This run uses the IHP SG13G2 PDK with a modified .lib file. The gates' delay, capacitance and power values were changed, so the results differ from those of the original IHP SG13G2. The other PDK files (.lef, .gds, wire RC) are unchanged.

$ cat src/rtl/down_counter_8b_pkg.sv
// Shared control definitions for the 8-bit loadable down-counter: state encoding and
// default geometry.
package down_counter_8b_pkg;

    localparam int unsigned WIDTH_DEF = 8;
    localparam int unsigned NIB_W_DEF = 4;

    typedef enum logic [1:0] {
        StIdle    = 2'd0,
        StRun     = 2'd1,
        StExpired = 2'd2
    } state_e;

endpackage

$ cat src/rtl/down_counter_4b.sv
// Loadable nibble down-counter slice. Its borrow flags a zero count with t_en high so
// that slices can be cascaded.
module down_counter_4b #(
    parameter int unsigned NIB_W = 4
) (
    input  logic             clk,
    input  logic             rst,
    input  logic             ld_n,
    input  logic             p_en,
    input  logic             t_en,
    input  logic [NIB_W-1:0] data_in,
    output logic [NIB_W-1:0] data_out,
    output logic             borrow_out
);

    logic [NIB_W-1:0] cnt_d, cnt_q;

    always_comb begin
        cnt_d = cnt_q;
        if (!ld_n) begin
            cnt_d = data_in;
        end else if (p_en && t_en) begin
            cnt_d = cnt_q - NIB_W'(1);
        end
    end

    always_ff @(posedge clk) begin
        if (rst) begin
            cnt_q <= '0;
        end else begin
            cnt_q <= cnt_d;
        end
    end

    assign data_out   = cnt_q;
    assign borrow_out = (cnt_q == '0) && t_en;

endmodule

$ cat src/rtl/down_counter_8b.sv
// Loadable down-counter timer built from cascaded nibble slices plus a run/expire FSM.
// Define DOWN_COUNTER_AUTORELOAD_EN for periodic operation (reload on expiry).
module down_counter_8b
    import down_counter_8b_pkg::*;
#(
    parameter int unsigned WIDTH = WIDTH_DEF,
    parameter int unsigned NIB_W = NIB_W_DEF
) (
    input  logic             clk,
    input  logic             rst,
    input  logic             ld_n,
    input  logic             p_en,
    input  logic             t_en,
    input  logic [WIDTH-1:0] data_in,
    output logic [WIDTH-1:0] data_out,
    output logic             busy,
    output logic             done,
    output logic             borrow_out
);

    localparam int unsigned NumNib = WIDTH / NIB_W;

    state_e             state_d, state_q;
    logic               done_d, done_q;
    logic               run, cnt, expire;
    logic               nib_ld_n;
    logic [WIDTH-1:0]   nib_ld_val;
    logic [NumNib-1:0]  nib_borrow;

    assign run    = (state_q == StRun);
    assign cnt    = p_en && t_en && run && ld_n;
    assign expire = cnt && (data_out == WIDTH'(1));

`ifdef DOWN_COUNTER_AUTORELOAD_EN
    logic [WIDTH-1:0] reload_q;

    always_ff @(posedge clk) begin
        if (rst) begin
            reload_q <= '0;
        end else if (!ld_n) begin
            reload_q <= data_in;
        end
    end

    // Expiry reuses the slices' load path to jump back to the reload value.
    assign nib_ld_n   = ld_n && !expire;
    assign nib_ld_val = ld_n ? reload_q : data_in;
`else
    assign nib_ld_n   = ld_n;
    assign nib_ld_val = data_in;
`endif

    // Every slice is enabled by cnt; a higher slice additionally needs the borrow of the
    // slice below, so the chain's final borrow is exactly (data_out == 0) && t_en.
    for (genvar i = 0; i < NumNib; i++) begin : g_nib
        logic nib_t_en;
        if (i == 0) begin : g_lsb
            assign nib_t_en = t_en;
        end else begin : g_upper
            assign nib_t_en = nib_borrow[i-1];
        end

        down_counter_4b #(
            .NIB_W (NIB_W)
        ) u_nib (
            .clk        (clk),
            .rst        (rst),
            .ld_n       (nib_ld_n),
            .p_en       (cnt),
            .t_en       (nib_t_en),
            .data_in    (nib_ld_val[i*NIB_W +: NIB_W]),
            .data_out   (data_out[i*NIB_W +: NIB_W]),
            .borrow_out (nib_borrow[i])
        );
    end

    always_comb begin
        state_d = state_q;
        done_d  = 1'b0;
        if (!ld_n) begin
            state_d = (data_in != '0) ? StRun : StIdle;
        end else if (expire) begin
            done_d  = 1'b1;
`ifdef DOWN_COUNTER_AUTORELOAD_EN
            state_d = StRun;
`else
            state_d = StExpired;
`endif
        end
    end

    always_ff @(posedge clk) begin
        if (rst) begin
            state_q <= StIdle;
            done_q  <= 1'b0;
        end else begin
            state_q <= state_d;
            done_q  <= done_d;
        end
    end

    assign busy       = run;
    assign done       = done_q;
    assign borrow_out = nib_borrow[NumNib-1];

endmodule

$ cat config.mk
export PLATFORM = ihp-sg13g2
export DESIGN_NAME = down_counter_8b
export DESIGN_NICKNAME = d
export VERILOG_FILES = /design/src/rtl/down_counter_8b_pkg.sv /design/src/rtl/down_counter_4b.sv /design/src/rtl/down_counter_8b.sv
export SDC_FILE = /design/constraint.sdc
export NUM_CORES = 1
export LEC_CHECK = 0
export ABC_AREA = 1
export ABC_CLOCK_PERIOD_IN_PS = 1000
export BUFFER_PORTS_ARGS = -buffer_cell sg13g2_buf_2
export CAP_MARGIN = 10
export CORE_AREA = 24 24 87 90
export CTS_BUF_LIST = sg13g2_buf_4
export CTS_CLUSTER_DIAMETER = 60
export DETAILED_ROUTE_END_ITERATION = 7
export DIE_AREA = 0 0 111 114
export LIB_FILES = /design/modified/sg13g2_stdcell_typ_1p20V_25C.lib
export PLACE_DENSITY = 0.67
export SETUP_SLACK_MARGIN = 0.05
export SLEW_MARGIN = 25
export SYNTH_ARGS = -nofsm -noshare
export SYNTH_HDL_FRONTEND = slang
export SYNTH_SLANG_ARGS = --single-unit
$ cat constraint.sdc
create_clock -name clk -period 1 [get_ports clk]
set_input_delay 0.2 -clock clk [delete_from_list [all_inputs] [get_ports clk]]
set_output_delay 0.2 -clock clk [all_outputs]
set_load 0.01 [all_outputs]
$ cat ihp-sg13g2_excerpts/config.mk
# From ihp-sg13g2/config.mk (excerpt)
# The design's config.mk overrides what is set with ?=.
export DONT_USE_CELLS += \
sg13g2_lgcp_1 \
sg13g2_sighold \
sg13g2_slgcp_1 \
sg13g2_dfrbp_2
export MIN_ROUTING_LAYER    ?= Metal2
export MAX_ROUTING_LAYER    ?= Metal5
$ cat ihp-sg13g2_excerpts/tech.lef
# From ihp-sg13g2/lef/sg13g2_tech.lef (excerpt)
LAYER Metal2
  TYPE ROUTING ;
  DIRECTION VERTICAL ;
  PITCH 0.48 ;
  WIDTH 0.20 ;
END Metal2
LAYER Metal3
  TYPE ROUTING ;
  DIRECTION HORIZONTAL ;
  PITCH 0.42 ;
  WIDTH 0.20 ;
END Metal3
LAYER Metal4
  TYPE ROUTING ;
  DIRECTION VERTICAL ;
  PITCH 0.48 ;
  WIDTH 0.20 ;
END Metal4
LAYER Metal5
  TYPE ROUTING ;
  DIRECTION HORIZONTAL ;
  PITCH 0.42 ;
  WIDTH 0.20 ;
END Metal5
# From ihp-sg13g2/lef/sg13g2_stdcell.lef (excerpt)
SITE CoreSite
  CLASS CORE ;
  SIZE 0.48 BY 3.78 ;
END CoreSite
$ cat ihp-sg13g2_excerpts/setRC.tcl
# From ihp-sg13g2/setRC.tcl (excerpt)
# Resistance in kohm and capacitance in pF, per um of wire. Final timing uses extracted values instead.
set_layer_rc -layer Metal2 -resistance 2.53519E-03 -capacitance 1.69121E-04
set_layer_rc -layer Metal3 -resistance 1.54329E-03 -capacitance 1.82832E-04
set_layer_rc -layer Metal4 -resistance 6.31424E-04 -capacitance 1.66454E-04
set_layer_rc -layer Metal5 -resistance 6.84051E-04 -capacitance 8.57431E-05
set_wire_rc -signal -resistance 2.07259E-03 -capacitance 1.73072E-04
set_wire_rc -clock -resistance 2.48603E-03 -capacitance 1.44812E-04
$ cat ihp-sg13g2_excerpts/modified/cells.lib
/* modified .lib (not the original values) */
/* An excerpt, not the whole library; the values are the modified ones that the flow read. It holds,
   for a selection of cell families, the type with the most total area after synthesis of the first
   run. Some cells of the worst setup path after synthesis of the first run are included. Some of
   that path's arcs have their delay table, with only the index points near the path's slews and
   loads. Where several tables fit an arc's edges, the slowest sets its delay; tables that set no
   delay on this path are left out. Further tables are examples, with their first few index points
   only. Everything else is left out. */
/* /design/modified/sg13g2_stdcell_typ_1p20V_25C.lib (modified) */
library (sg13g2_stdcell_typ_1p20V_25C) {
  delay_model : table_lookup;
  capacitive_load_unit (1,pf);
  leakage_power_unit : "1pW";
  time_unit : "1ns";
  voltage_unit : "1V";
  input_threshold_pct_fall : 50;
  input_threshold_pct_rise : 50;
  nom_voltage : 1.2;
  output_threshold_pct_fall : 50;
  output_threshold_pct_rise : 50;
  slew_lower_threshold_pct_fall : 20;
  slew_lower_threshold_pct_rise : 20;
  slew_upper_threshold_pct_fall : 80;
  slew_upper_threshold_pct_rise : 80;
  power_lut_template (POWER_7x7ds1) {
    variable_1 : input_transition_time;
    variable_2 : total_output_net_capacitance;
  }
  lu_table_template (TIMING_DELAY_7x7ds1) {
    variable_1 : input_net_transition;
    variable_2 : total_output_net_capacitance;
  }
  power_lut_template (passive_POWER_7x1ds1) {
    variable_1 : input_transition_time;
  }
  cell (sg13g2_a21oi_1) {
    area : 9.072;
    cell_leakage_power : 136.228;
    pin (Y) {
      direction : "output";
      function : "!((A1*A2)+B1)";
      timing () {
        related_pin : "B1";
        timing_sense : negative_unate;
        timing_type : combinational;
        when : "(A1 * !A2)";
        cell_rise (TIMING_DELAY_7x7ds1) {
          index_1 ("0.0186, 0.0966, 0.174");
          index_2 ("0.001, 0.0234");
          values ( \
            "0.0225684, 0.0907198", \
            "0.0364518, 0.108691", \
            "0.044912, 0.125829" \
          );
        }
      }
      internal_power () {
        related_pin : "B1";
        rise_power (POWER_7x7ds1) {
          index_1 ("0.0186, 0.0966, 0.174");
          index_2 ("0.001, 0.0234");
          values ( \
            "0.00213864, 0.00256534", \
            "0.00208195, 0.00232801", \
            "0.00222881, 0.00225501" \
          );
        }
      }
    }
    pin (A1) {
      direction : "input";
      capacitance : 0.00301392;
    }
    pin (A2) {
      direction : "input";
      capacitance : 0.00304949;
    }
    pin (B1) {
      direction : "input";
      capacitance : 0.00287829;
    }
  }
  cell (sg13g2_and2_1) {
    area : 9.072;
    cell_leakage_power : 112.84;
    pin (X) {
      direction : "output";
      function : "(A*B)";
      timing () {
        related_pin : "A";
        timing_sense : positive_unate;
        timing_type : combinational;
        cell_rise (TIMING_DELAY_7x7ds1) {
          index_1 ("0.0186, 0.0966");
          index_2 ("0.001, 0.0234, 0.039");
          values ( \
            "0.0490601, 0.0999607, 0.132301", \
            "0.0728805, 0.124501, 0.156785" \
          );
        }
      }
    }
    pin (A) {
      direction : "input";
      capacitance : 0.00366129;
    }
    pin (B) {
      direction : "input";
      capacitance : 0.00365201;
    }
  }
  cell (sg13g2_buf_2) {
    area : 9.072;
    cell_leakage_power : 248.717;
    pin (X) {
      direction : "output";
      function : "A";
      timing () {
        related_pin : "A";
        timing_sense : positive_unate;
        timing_type : combinational;
        cell_rise (TIMING_DELAY_7x7ds1) {
          index_1 ("0.0186, 0.0966");
          index_2 ("0.001, 0.0468");
          values ( \
            "0.0409299, 0.0921275", \
            "0.0682611, 0.120248" \
          );
        }
      }
    }
    pin (A) {
      direction : "input";
      capacitance : 0.0031693;
    }
  }
  cell (sg13g2_dfrbpq_1) {
    area : 48.9888;
    cell_leakage_power : 704.512;
    pin (Q) {
      direction : "output";
      function : "IQ";
      timing () {
        related_pin : "CLK";
        timing_sense : non_unate;
        timing_type : rising_edge;
        cell_rise (TIMING_DELAY_7x7ds1) {
          index_1 ("0.0186, 0.0966, 0.174");
          index_2 ("0.001, 0.0234");
          values ( \
            "0.0844085, 0.11964", \
            "0.104697, 0.140239", \
            "0.118558, 0.154035" \
          );
        }
      }
    }
    pin (CLK) {
      direction : "input";
      capacitance : 0.00371137;
      internal_power () {
        rise_power (passive_POWER_7x1ds1) {
          index_1 ("0.0186, 0.0966, 0.174");
          values ( \
            "0.00916884, 0.00884821, 0.00887013" \
          );
        }
      }
    }
    pin (D) {
      direction : "input";
      capacitance : 0.00190229;
    }
    pin (RESET_B) {
      direction : "input";
      capacitance : 0.00681612;
    }
    ff (IQ,IQN) {
      clear : "RESET_B'";
      clocked_on : "CLK";
      next_state : "D";
    }
  }
  cell (sg13g2_inv_1) {
    area : 5.4432;
    cell_leakage_power : 74.9738;
    pin (Y) {
      direction : "output";
      function : "!(A)";
      timing () {
        related_pin : "A";
        timing_sense : negative_unate;
        timing_type : combinational;
        cell_fall (TIMING_DELAY_7x7ds1) {
          index_1 ("0.0186, 0.0966");
          index_2 ("0.001, 0.0234");
          values ( \
            "0.0099419, 0.0360741", \
            "0.0198421, 0.058925" \
          );
        }
      }
      internal_power () {
        related_pin : "A";
        rise_power (POWER_7x7ds1) {
          index_1 ("0.0186, 0.0966, 0.174");
          index_2 ("0.001, 0.0234");
          values ( \
            "0.00126025, 0.0016206", \
            "0.00125987, 0.00142001", \
            "0.00141216, 0.00137377" \
          );
        }
      }
    }
    pin (A) {
      direction : "input";
      capacitance : 0.00372769;
    }
  }
  cell (sg13g2_nand2_1) {
    area : 7.2576;
    cell_leakage_power : 91.8075;
    pin (Y) {
      direction : "output";
      function : "!(A*B)";
    }
    pin (A) {
      direction : "input";
      capacitance : 0.00369399;
    }
    pin (B) {
      direction : "input";
      capacitance : 0.00381199;
    }
  }
  cell (sg13g2_nand2b_2) {
    area : 14.5152;
    pin (Y) {
      direction : "output";
      function : "!(!A_N*B)";
      timing () {
        related_pin : "B";
        timing_sense : negative_unate;
        timing_type : combinational;
        cell_fall (TIMING_DELAY_7x7ds1) {
          index_1 ("0.0186, 0.0966, 0.174");
          index_2 ("0.001, 0.0468, 0.078");
          values ( \
            "0.0197975, 0.0929491, 0.140989", \
            "0.0349548, 0.122671, 0.171253", \
            "0.0433752, 0.148504, 0.200044" \
          );
        }
      }
    }
    pin (A_N) {
      direction : "input";
      capacitance : 0.00281559;
    }
    pin (B) {
      direction : "input";
      capacitance : 0.00718804;
    }
  }
  cell (sg13g2_nor2_1) {
    area : 7.2576;
    cell_leakage_power : 63.8511;
    pin (Y) {
      direction : "output";
      function : "!(A+B)";
      timing () {
        related_pin : "A";
        timing_sense : negative_unate;
        timing_type : combinational;
        cell_rise (TIMING_DELAY_7x7ds1) {
          index_1 ("0.0186, 0.0966, 0.174");
          index_2 ("0.001, 0.0234, 0.039");
          values ( \
            "0.0364947, 0.150438, 0.228546", \
            "0.0570812, 0.177515, 0.255885", \
            "0.0682672, 0.201141, 0.280511" \
          );
        }
      }
    }
    pin (A) {
      direction : "input";
      capacitance : 0.00328393;
    }
    pin (B) {
      direction : "input";
      capacitance : 0.00315258;
    }
  }
  cell (sg13g2_o21ai_1) {
    area : 9.072;
    cell_leakage_power : 108.91;
    pin (Y) {
      direction : "output";
      function : "!((A1+A2)*B1)";
      timing () {
        related_pin : "A2";
        timing_sense : negative_unate;
        timing_type : combinational;
        cell_rise (TIMING_DELAY_7x7ds1) {
          index_1 ("0.0186, 0.0966");
          index_2 ("0.001, 0.0234");
          values ( \
            "0.0309964, 0.114673", \
            "0.0465856, 0.133556" \
          );
        }
      }
    }
    pin (A1) {
      direction : "input";
      capacitance : 0.00407958;
    }
    pin (A2) {
      direction : "input";
      capacitance : 0.00404213;
    }
    pin (B1) {
      direction : "input";
      capacitance : 0.00388365;
    }
  }
  cell (sg13g2_tiehi) {
    area : 7.2576;
    cell_leakage_power : 66.776;
    pin (L_HI) {
      direction : "output";
      function : "1";
    }
  }
  cell (sg13g2_xnor2_1) {
    area : 14.5152;
    cell_leakage_power : 223.982;
    pin (Y) {
      direction : "output";
      function : "!(A^B)";
      timing () {
        related_pin : "A";
        timing_sense : non_unate;
        timing_type : combinational;
        cell_rise (TIMING_DELAY_7x7ds1) {
          index_1 ("0.0186, 0.0966, 0.174");
          index_2 ("0.001, 0.0234");
          values ( \
            "0.0288299, 0.0987999", \
            "0.043427, 0.115849", \
            "0.052495, 0.130575" \
          );
        }
      }
    }
    pin (A) {
      direction : "input";
      capacitance : 0.00826403;
    }
    pin (B) {
      direction : "input";
      capacitance : 0.00747982;
    }
  }
}
The following results are with the modified .lib, not the original.
Word-level counts from Yosys, hierarchy flattened
Index checks and enable logic that the tools add are counted.
- flip-flop bits (word level): 11
- bits of input ports: 13
- bitwise logic cells: 1
- add/subtract/negate cells: 2
- multiplexer cells: 8
- reductions and logical operators: 12
- eq/ne operators: 5
- operators with widths (cell ; count):
    2-to-1 mux 4 bit ; 4
    == test 8 x 1 -> 1 bit, second input constant ; 1
    logical AND 1 bit ; 8
    logical NOT 4 bit ; 2
    nonzero test 8 bit ; 1
    subtractor 4 x 1 -> 4 bit, second input constant ; 2
    != test 2 x 1 -> 1 bit, second input constant ; 3
    2-to-1 mux 2 bit ; 2
    == test 2 x 1 -> 1 bit, second input constant ; 1
    2-to-1 mux 1 bit ; 2
    OR reduction 2 bit ; 1
    NOT 1 bit ; 1

Depth between registers and ports, before layout
Gate-level depths: netlist of the first run.
- depth in word-level cells: 6
- gate-level depth with buffers: 7
- mapped depth without buffers: 7

Hierarchy
A second synthesis of the first run with hierarchy kept.
- cells, all modules: 115
- area total of the unflattened synthesis: 1348.0 um^2
- by module, submodules not included (module ; seq. area each (um^2) ; area each (um^2) ; cells an instance ; instances):
    down_counter_4b ; 196.0 ; 466.3 ; 38 ; 2
    down_counter_8b ; 147.0 ; 415.5 ; 39 ; 1

Worst setup path after synthesis of the first run
No wires, ideal clock.
- path type: input-to-reg
- start point: input p_en
- end point: register g_nib[1].u_nib.cnt_q[2]
- library setup time: 0.063 ns
- stages: 6
- setup slack: 0.397 ns
- arrival: 0.541 ns
- buffers on the path: 0
- path through: nand3_1 > o21ai_1 > nand2b_2 > a21oi_1 > inv_1 > a21oi_1
- longest elaborated chain between the ends: 5
- RTL lines (item ; line ; RTL):
    from (decl) ; down_counter_8b.sv:12 ; input logic p_en,
    logical AND 1 bit (3 in a row) ; down_counter_8b.sv:31 ; assign cnt = p_en && t_en && run && ld_n;
    logical AND 1 bit ; down_counter_4b.sv:22 ; end else if (p_en && t_en) begin
    != test 2 x 1 -> 1 bit (no source line) ; - ;
    to (signal assigned) ; down_counter_4b.sv:31 ; cnt_q <= cnt_d;
    to (decl) ; down_counter_4b.sv:16 ; logic [NIB_W-1:0] cnt_d, cnt_q;
Every way passes these cells.
A chain may end at the register's enable or synchronous reset.

Final worst setup path of the first run
- start point: register g_nib[1].u_nib.cnt_q[0]
- end point: output borrow_out
- longest elaborated chain between the ends: 2
- RTL lines (item ; line ; RTL):
    logical NOT 4 bit ; down_counter_4b.sv:36 ; assign borrow_out = (cnt_q == '0) && t_en;
    logical AND 1 bit ; down_counter_4b.sv:36 ;
    to (decl) ; down_counter_8b.sv:18 ; output logic borrow_out
Every way passes these cells.

The excerpt's cells in the synthesized netlist of the first run
- cells by type (cell ; count ; area (um^2)):
    dfrbpq_1 ; 11 ; 538.9
    a21oi_1 ; 22 ; 199.6
    inv_1 ; 23 ; 125.2
    nor2_1 ; 10 ; 72.6
    nand2_1 ; 8 ; 58.1
    o21ai_1 ; 5 ; 45.4
    xnor2_1 ; 3 ; 43.5
    nand2b_2 ; 1 ; 14.5
    and2_1 ; 1 ; 9.1
    buf_2 ; 1 ; 9.1
    tiehi ; 1 ; 7.3
    types not in the excerpt (8) ; 16 ; 170.4
    total ; 102 ; 1293.6

Worst setup path after synthesis of the first run, arc by arc
No wires, ideal clock.
- path type: input-to-reg
- input arrival: 0.2000 ns
- arc by arc (cell ; timing arc ; edges ; input transition (ns) ; output load (pF) ; arc delay (ns)):
    nand3_1 ; C to Y ; rise to fall ; 0.0000 ; 0.0133 ; 0.0898
    o21ai_1 ; A2 to Y ; fall to rise ; 0.0950 ; 0.0185 ; 0.1143
    nand2b_2 ; B to Y ; rise to fall ; 0.1156 ; 0.0134 ; 0.0619
    a21oi_1 ; A1 to Y ; fall to rise ; 0.0485 ; 0.0038 ; 0.0375
    inv_1 ; A to Y ; rise to fall ; 0.0303 ; 0.0028 ; 0.0137
    a21oi_1 ; B1 to Y ; fall to rise ; 0.0089 ; 0.0019 ; 0.0235
- arrival: 0.5406 ns
- required time: 0.9372 ns
- setup slack: 0.3966 ns

The following results are with the modified .lib, not the original.
==> out/qor.yml, run 1 <==
status: "completed"
wl_metal2_um: 1651
hpwl_um: 2407
slew_headroom_pct: 94.38
ys_warn_count: 1
comb_power_share_pct: 19.4
first_iter_violations: 74
finalHoldViolCount: 0
ir_drop_v: 0.002182
seq_area_frac_synth_pct: 41.66
setup_viol: 0
antenna_left: 0
viasPerCell: 5.021
overflow: 0
fmax_ghz: 1.268
synth-compound-area-share_pct: 21.45
power_frac_clock_pct: 22.0
use_metal4_pct: 0
critPathLaunchType: "flip-flop"
ctsHoldBuffers: 0
grt_pass1_vias: 669
p_int_w: 0.0006721
post-cts-setup-buffers: 0
synth.area.mux_share_pct: 0
route.metal3.wl_um: 1181
dr.pass1.iters: 4
diodes: 0
avgRoutedWirePerCell_um: 20.30
grt_usage_pct: 3.057
switching_share_pct: 27.73
cts.clk_slew.worst_paths_ns: 0.04
cp_top_family: "simple AND/OR/NAND/NOR gates"
grt_pass1_wl_um: 4212
hold_path_depth: 2
grt_antenna_before_repair: 0
die_h_um: 114
power.leakage_nw: 161.1
cts_root_buffer: "buf_4"
period_minus_slack_ns: 0.7884
synth_cell_type_count: 19
rsz0062_at_grt: "no"
start_util_pct: 34.02
critPathMaxFanout: 4
die_area_um2: 12650
pwr-share-seq_pct: 58.6
hold_start: "state_q[1]"
yosysTopAreaCell: "dfrbpq_1"
vias: 708
p_total_w: 0.0009303
holdPathEnd: "state_q[1]"
final.fill_count: 260
die_x_um: 111
busiest_layer: "Metal2"
period_share_pct: 78.84
drive_gt1_share_pct: 22.70
final_cell_mix: "inv_1, buf_2, a21oi_1"
mostFrequentLayoutCell: "inv_1"
drc_errors: 0
r2r-end: "g_nib[1].u_nib.data_out[0]"
slowest_delay_ns: 0.12
synth_area_per_cell_um2: 12.68
syn_area_um2: 1294
numCtsBuffers: 3
synth_comb_area_leader: "simple AND/OR/NAND/NOR gates"
worst_r2r_path_depth: 6
clockBufferDepth: 2
reg2reg_from: "state_q[0]"
crit_slowest_cell: "dfrbpq_1"
worst_pin_slew_ns: 0.1409
dr_wl_metal4_um: 30
critical_path_buf_inv_count: 1
htreeDepth: 1
cts_resized: 0
holdWs_ns: 0.1666
nets: 155
worstPathArrival_ns: 0.59
drv_fanout: 0
hold_path.class: "reg -> reg"
portBuffers: 23
skew_ns: 0.001487
metal3_usage_pct: 4.717
ys_ff_latch: 11
slew_violations: 0
area_growth_pct: 26.51
grt_max_degree: 9
p_switching_w: 0.0002580
n_tap_cell: 0
syn_inst: 102
core_um2: 3803
finalSetupTns_ns: 0
critical_path_class: "reg -> out"
synth_xor_area_share_pct: 3.366
yosys-top-cells-area: "dfrbpq_1, a21oi_1, inv_1, nor2_1, nand2_1"
maxCapViolations: 0
rrSetupSlack_ns: 0.40
cp.required_ns: 0.80
yosys.area.top_type_share_pct: 41.66
grt_use_metal2_pct: 7.944
cts_tree: "done"
clk_latency_ns: 0.13
crit_chain: "nor2_2, nand3_1, nor2_1, buf_2"
gp_congestion: 0.5048
clock-sinks: 11
num_rows: 16
synthSimpleGateAreaFrac_pct: 21.74
cellPowerDensity_nw_per_um2: 568.4
io-pin-count: 24
crit_path_end_kind: "primary output"
drt_wl_total_um: 2862
## flip-flops by register name, summed over array words and instances (netlist names)
register and count:
done 1, state_q 2, g_nib.u_nib.data_out 8
## stage by stage
step,std cells,utilization [%],setup WS (ns),instance area [um^2]
after CTS,141,43.03,0.1994,1637
after global placement,137,41.75,0.2769,1588
after global routing,141,43.03,0.1320,1637
after detailed placement,137,41.75,0.2723,1588
final,141,43.03,0.2116,1637
after floorplan,112,-,0.3966,1366
## cell families (layout without fill, tap and decap cells)
kind of cell	after synthesis	in the layout
DFF	11	11
xor gates and xnor gates	3	3
and+or+nand+nor	32	32
other	1	11
AOI/OAI and AO/OA	30	30
buffers and inverters	25	54
## final cells by class
type                            instances  area (um^2)  area share (%)
Sequential cell                        11        538.9           32.93
Clock inverter                          1        5.443          0.3326
Clock buffer                            3        43.55           2.661
Inverter                               24        136.1           8.315
Tie cell                               11        79.83           4.878
Timing Repair Buffer                   26        230.4           14.08
Multi-Input combinational cell         65        602.4           36.81
## routing by layer
layer	share of wire (%)	vias up
Metal1	-	399
Metal2	58	301
Metal3	41	8
Metal4	1.0	0
Metal5	0	-
## worst max path at each step
stage | cells past startpoint | start | slack (ns) | to
global route | 4 | g_nib[1].u_nib.data_out[0] | 0.13 | borrow_out
CTS | 4 | g_nib[1].u_nib.data_out[0] | 0.20 | borrow_out
floorplan | 6 | p_en | 0.40 | g_nib[1].u_nib.data_out[2]
global placement | 7 | p_en | 0.28 | g_nib[1].u_nib.data_out[2]
finish | 4 | g_nib[1].u_nib.data_out[0] | 0.21 | borrow_out
detailed placement | 7 | p_en | 0.27 | g_nib[1].u_nib.data_out[0]
## worst min-delay path, delay by kind of cell (launching register included)
family / cells / cell delay [ns]
buffers and inverters: 1 / 0.02
AOI/OAI and AO/OA: 1 / 0.03
DFF: 1 / 0.11
## Yosys cell counts (all sizes together)
| cell | instances |
|---|---|
| nand2 | 8 |
| tiehi | 1 |
| dfrbpq | 11 |
| nand3b | 1 |
| a21oi | 22 |
| nor3 | 1 |
| nor2 | 13 |
| buf | 1 |
| nand3 | 5 |
| nand4 | 1 |
| a22oi | 3 |
| o21ai | 5 |
| xnor2 | 3 |
| and2 | 1 |
| nand2b | 2 |
| inv | 24 |
## power groups by stage
stage / Sequential [W] / Clock, W / Combinational, W
finish: 0.000545 / 0.000205 / 0.000180
global route: 0.000548 / 0.000231 / 0.000204
CTS: 0.000545 / 0.000214 / 0.000182
detailed placement: 0.000551 / 0 / 0.000181
global placement: 0.000549 / 0 / 0.000180
floorplan: 0.000551 / 0 / 0.000113
Note: power is estimated with default switching activity, not from simulation.
==> inputs of run 2 (changes only) <==
Settings changed: ABC_AREA 1 to 0, ABC_CLOCK_PERIOD_IN_PS 1000 to 800, PLACE_DENSITY 0.67 to 0.65.
Clock period 1 ns to 0.8 ns, I/O delays scaled along.
The following results are with the modified .lib, not the original.
==> out/qor.yml, run 2 <==
drt_wl_total_um: 3027  # +5.8%
overflow: 0  # unchanged
slew_headroom_pct: 92.66  # -1.7 points
synth_cell_type_count: 25  # +6
status: "completed"
clockBufferDepth: 2  # unchanged
final.fill_count: 247  # -5.0%
gp_congestion: 0.5237  # +3.7%
num_rows: 16  # unchanged
switching_share_pct: 26.20  # -1.5 points
drive_gt1_share_pct: 30.23  # +7.5 points
die_area_um2: 12650  # unchanged
maxCapViolations: 0  # unchanged
grt_antenna_before_repair: 0  # unchanged
numCtsBuffers: 3  # unchanged
critPathMaxFanout: 2  # -2
start_util_pct: 32.59  # -1.4 points
seq_area_frac_synth_pct: 43.48  # +1.8 points
ir_drop_v: 0.003011  # +38%
worst_pin_slew_ns: 0.1840  # +0.04304 ns
yosys-top-cells-area: "dfrbpq_1, nand3_1, mux2_2, a21oi_1, nand2b_1"
drv_fanout: 0  # unchanged
vias: 713  # +0.71%
setup_viol: 0  # unchanged
grt_usage_pct: 3.492  # +0.44 points
die_h_um: 114  # unchanged
rrSetupSlack_ns: 0.03  # -0.37 ns
power.leakage_nw: 159.1  # -1.2%
cts_root_buffer: "buf_4"
slew_violations: 0  # unchanged
die_x_um: 111  # unchanged
io-pin-count: 24  # unchanged
period_share_pct: 98.43
cp.required_ns: 0.64  # -0.16 ns
yosysTopAreaCell: "dfrbpq_1"
critical_path_class: "reg -> out"
cts.clk_slew.worst_paths_ns: 0.04  # about the same
grt_pass1_wl_um: 4766  # +13%
finalHoldViolCount: 0  # unchanged
drc_errors: 0  # unchanged
p_total_w: 0.001137  # +22%
core_um2: 3803  # unchanged
cp_top_family: "simple AND/OR/NAND/NOR gates"
n_tap_cell: 0  # unchanged
final_cell_mix: "buf_2, buf_1, nand3_1, dfrbpq_1, tiehi"
avgRoutedWirePerCell_um: 23.47  # +16%
slowest_delay_ns: 0.21  # +0.09 ns
crit_slowest_cell: "or4_1"
period_minus_slack_ns: 0.7874
portBuffers: 23  # unchanged
power_frac_clock_pct: 22.5  # +0.5 points
holdWs_ns: 0.1522  # -0.01440 ns
fin_util_pct: 44.61  # +1.6 points
rsz0062_at_grt: "yes"
htreeDepth: 1  # unchanged
ys_ff_latch: 11  # unchanged
syn_area_um2: 1239  # -4.2%
cellPowerDensity_nw_per_um2: 670.4  # +18%
p_int_w: 0.0008391  # +25%
grt_pass1_vias: 770  # +15%
mostFrequentLayoutCell: "buf_2"
worstPathArrival_ns: 0.63  # +0.04 ns
dr.pass1.iters: 4  # unchanged
comb_power_share_pct: 18.6  # -0.8 points
synth_area_per_cell_um2: 15.89  # +25%
nets: 143  # -7.7%
clk_latency_ns: 0.13  # about the same
yosys.area.top_type_share_pct: 43.48  # +1.8 points
diodes: 0  # unchanged
hold_path.class: "in -> reg"
critical_path_buf_inv_count: 1  # unchanged
p_switching_w: 0.0002980  # +16%
critPathLaunchType: "flip-flop"
grt_max_degree: 9  # unchanged
syn_inst: 78  # -24%
crit_chain: "or4_1, nor4_2, buf_2"
largest_register_ff_count: 8  # unchanged
yosys-top-cells-count: "dfrbpq_1, nand3_1, a21oi_1, nand2b_1"
clock-sinks: 11  # unchanged
synth-main-ff-cell: "dfrbpq_1"
cts_tree: "done"
pwr-share-seq_pct: 58.9  # +0.3 points
area_growth_pct: 36.90
antenna_left: 0  # unchanged
first_iter_violations: 60  # -19%
crit_path_end_kind: "primary output"
ys_warn_count: 1  # unchanged
skew_ns: 0.001022  # -0.0004651 ns
hpwl_um: 2397  # -0.40%
fmax_ghz: 1.270
viasPerCell: 5.527  # +10%
[run 2: cell types whose count changed in the layout (fill, tap and decap cells not counted), sizes merged, moves of 4 or more]
cell / before / now
a21oi: 22 / 5
buf: 29 / 43
inv: 25 / 4
nand2: 8 / 2
nand3: 5 / 11
nor2: 13 / 3
nor4: 0 / 4
or2: 0 / 4
[run 2: layout make-up]
type / instances / area, um^2 / area share, %
Timing Repair Buffer: 40 / 341.1 / 20.11
Sequential cell: 11 / 538.9 / 31.76
Clock buffer: 3 / 43.55 / 2.567
Inverter: 3 / 18.14 / 1.070
Clock inverter: 1 / 5.443 / 0.3209
Tie cell: 11 / 79.83 / 4.706
Multi-Input combinational cell: 60 / 669.5 / 39.47
[run 2: worst paths after layout]
path                                            startpoint                    endpoint  cells after the start
worst max-delay path            g_nib[0].u_nib.data_out[3]                  borrow_out                      3
worst min-delay path                                  ld_n  g_nib[0].u_nib.data_out[2]                      2
worst max register to register  g_nib[0].u_nib.data_out[3]  g_nib[1].u_nib.data_out[3]                      7
worst min register to register                  state_q[1]                  state_q[1]                      2
[run 2: timing repair]
item                                    CTS  global route
endpoints found under the setup margin    1             7
hold buffers                              0             0
endpoints found under the hold margin     0             0
setup buffers                             1             5
pin swaps                                 2             6
gates resized for setup                   1             5
[run 2: kinds of logic after synthesis]
family / after synthesis / synth area share [%]
xor+xnor: 3 / 3.514
other cells: 1 / 0.5857
flops: 11 / 43.48
simple gates: 45 / 37.19
mux: 3 / 4.832
compound gates: 9 / 6.589
buf+inv: 6 / 3.807
[run 2: metal layers]
metal	wire, um	vias to the layer above	GRT usage (%)	share of wire [%]
Metal5	0	-	0	0
Metal4	43	0	0	1.4
Metal3	1324	10	5.456	44
Metal2	1659	319	8.986	55
Metal1	-	384	-	-
[run 2: per-stage QoR]
| stage | std cells | worst slack (ns) | TNS, ns | instance area (um^2) |
|---|---|---|---|---|
| 6_report | 129 | 0.01258 | 0 | 1696 |
| 5_1_grt | 129 | -0.02679 | -0.06017 | 1696 |
| 4_1_cts | 124 | 0.02607 | 0 | 1642 |
| 3_5_place_dp | 119 | 0.04477 | 0 | 1575 |
| 3_3_place_gp | 119 | 0.04563 | 0 | 1575 |
| 2_1_floorplan | 88 | 0.03060 | 0 | 1312 |
[run 2: power by group through the flow]
stage / registers, W / logic [W] / clock network (W)
floorplan: 0.000682 / 0.000106 / 0
global placement: 0.000674 / 0.000189 / 0
detailed placement: 0.000675 / 0.000190 / 0
CTS: 0.000669 / 0.000196 / 0.000265
global route: 0.000673 / 0.000236 / 0.000290
finish: 0.000670 / 0.000212 / 0.000255
==> inputs of run 3 (changes only) <==
Settings changed: MAX_ROUTING_LAYER set to Metal4.
The following results are with the modified .lib, not the original.
==> out/qor.yml, run 3 (synthesized netlist as in run 2, its figures left out) <==
n_tap_cell: 0  # unchanged
rrSetupSlack_ns: 0.03  # about the same
worstPathArrival_ns: 0.63  # about the same
hpwl_um: 2397  # unchanged
diodes: 0  # unchanged
critical_path_buf_inv_count: 1  # unchanged
period_minus_slack_ns: 0.7850  # -0.002401 ns
grt_antenna_before_repair: 0  # unchanged
gp_congestion: 0.6490  # +24%
cellPowerDensity_nw_per_um2: 669.6  # -0.11%
area_growth_pct: 36.90  # unchanged
numCtsBuffers: 3  # unchanged
cts_root_buffer: "buf_4"
cp_top_family: "simple AND/OR/NAND/NOR gates"
avgRoutedWirePerCell_um: 23.53  # +0.30%
drv_fanout: 0  # unchanged
htreeDepth: 1  # unchanged
clk_latency_ns: 0.13  # about the same
drive_gt1_share_pct: 30.23  # unchanged
ir_drop_v: 0.003008  # about the same
critical_path_class: "reg -> out"
antenna_left: 0  # unchanged
reg2reg_from: "g_nib[0].u_nib.data_out[3]"
clock-sinks: 11  # unchanged
first_iter_violations: 71  # +18%
fin_util_pct: 44.61  # unchanged
p_total_w: 0.001136  # -0.11%
slew_headroom_pct: 92.66  # about the same
nets: 143  # unchanged
vias: 701  # -1.7%
place_inst: 119  # unchanged
start_util_pct: 32.59  # unchanged
mostFrequentLayoutCell: "buf_2"
slew_violations: 0  # unchanged
largest_register_ff_count: 8  # unchanged
io-pin-count: 24  # unchanged
viasPerCell: 5.434  # -1.7%
final_cells: 129  # unchanged
die_x_um: 111  # unchanged
final.fill_count: 247  # unchanged
num_rows: 16  # unchanged
finalHoldViolCount: 0  # unchanged
fmax_ghz: 1.274  # +0.31%
worst_pin_slew_ns: 0.1841  # +0.0001099 ns
skew_ns: 0.0007598  # -0.0002624 ns
holdWs_ns: 0.1525  # +0.0003030 ns
crit_slowest_cell: "or4_1"
cp.required_ns: 0.64  # about the same
grt_max_degree: 9  # unchanged
period_share_pct: 98.13  # -0.30 points
power.leakage_nw: 159.1  # unchanged
cts_tree: "done"
hold_start: "ld_n"
clockBufferDepth: 2  # unchanged
hold_path.class: "in -> reg"
drc_errors: 0  # unchanged
holdPathEnd: "g_nib[0].u_nib.data_out[2]"
die_h_um: 114  # unchanged
crit_chain: "or4_1, nor4_2, buf_2"
critPathLaunchType: "flip-flop"
rsz0062_at_grt: "yes"
drt_wl_total_um: 3036  # +0.30%
portBuffers: 23  # unchanged
critPathMaxFanout: 2  # unchanged
worst_r2r_path_depth: 7  # unchanged
slowest_delay_ns: 0.21  # about the same
dr.pass1.iters: 4  # unchanged
grt_pass1_vias: 776  # +0.78%
cts.clk_slew.worst_paths_ns: 0.04  # about the same
final_cell_mix: "buf_2, buf_1, nand3_1, dfrbpq_1, tiehi"
status: "completed"
overflow: 0  # unchanged
grt_usage_pct: 4.871  # +1.4 points
setup_viol: 0  # unchanged
hold_path_depth: 2  # unchanged
crit_path_end_kind: "primary output"
r2r-end: "g_nib[1].u_nib.data_out[3]"
grt_pass1_wl_um: 4752  # -0.29%
core_um2: 3803  # unchanged
die_area_um2: 12650  # unchanged
maxCapViolations: 0  # unchanged
## run 3: cell counts in the layout (fill, tap and decap cells not counted)
Identical to the previous run, type by type.
## run 3: worst max-delay path by stage
stage,start,to,cells after the start
floorplan,ld_n,g_nib[1].u_nib.data_out[1],5
global placement,p_en,g_nib[1].u_nib.data_out[0],6
detailed placement,p_en,g_nib[1].u_nib.data_out[0],6
CTS,g_nib[0].u_nib.data_out[3],borrow_out,3
global route,g_nib[0].u_nib.data_out[3],borrow_out,3
finish,g_nib[0].u_nib.data_out[3],borrow_out,3
## run 3: through the flow
step	setup WS [ns]	area, um^2	TNS [ns]
after floorplan	0.03060	1312	0
after global placement	0.04563	1575	0
after detailed placement	0.04477	1575	0
after CTS	0.02607	1642	0
after global routing	-0.02679	1696	-0.06016
final	0.01498	1696	0
## run 3: cell type report
class	instances	area [um^2]	area share, %
flip-flops and latches	11	538.9	31.76
clock buffers	3	43.55	2.567
clock inverters	1	5.443	0.3209
inverters	3	18.14	1.070
multi-input cells	60	669.5	39.47
tie cells	11	79.83	4.706
repair buffers	40	341.1	20.11
## run 3: per-layer routing
metal	up-vias	GRT usage, %	routed length [um]	part of all wire, %
Metal4	0	0	29	0.96
Metal2	311	8.947	1710	56
Metal5	-	-	0	0
Metal1	383	-	-	-
Metal3	7	5.456	1295	43
## run 3: what timing repair did
item / CTS / global route
endpoints found under the setup margin: 1 / 7
hold buffers: 0 / 0
setup buffers: 1 / 5
pin swaps: 2 / 6
gates resized for setup: 1 / 5
## run 3: worst register-to-register path, delay by kind of cell, from the launching register on
kind	cells	stage delay (ns)
buffers and inverters	3	0.17
muxes	1	0.08
DFF	1	0.10
and+or+nand+nor	3	0.36
## run 3: power breakdown
group	internal, W	switching, W	total [W]
registers	0.000648	0.0000213	0.000670
clock network	0.000100	0.000154	0.000254
logic	0.0000903	0.000122	0.000212
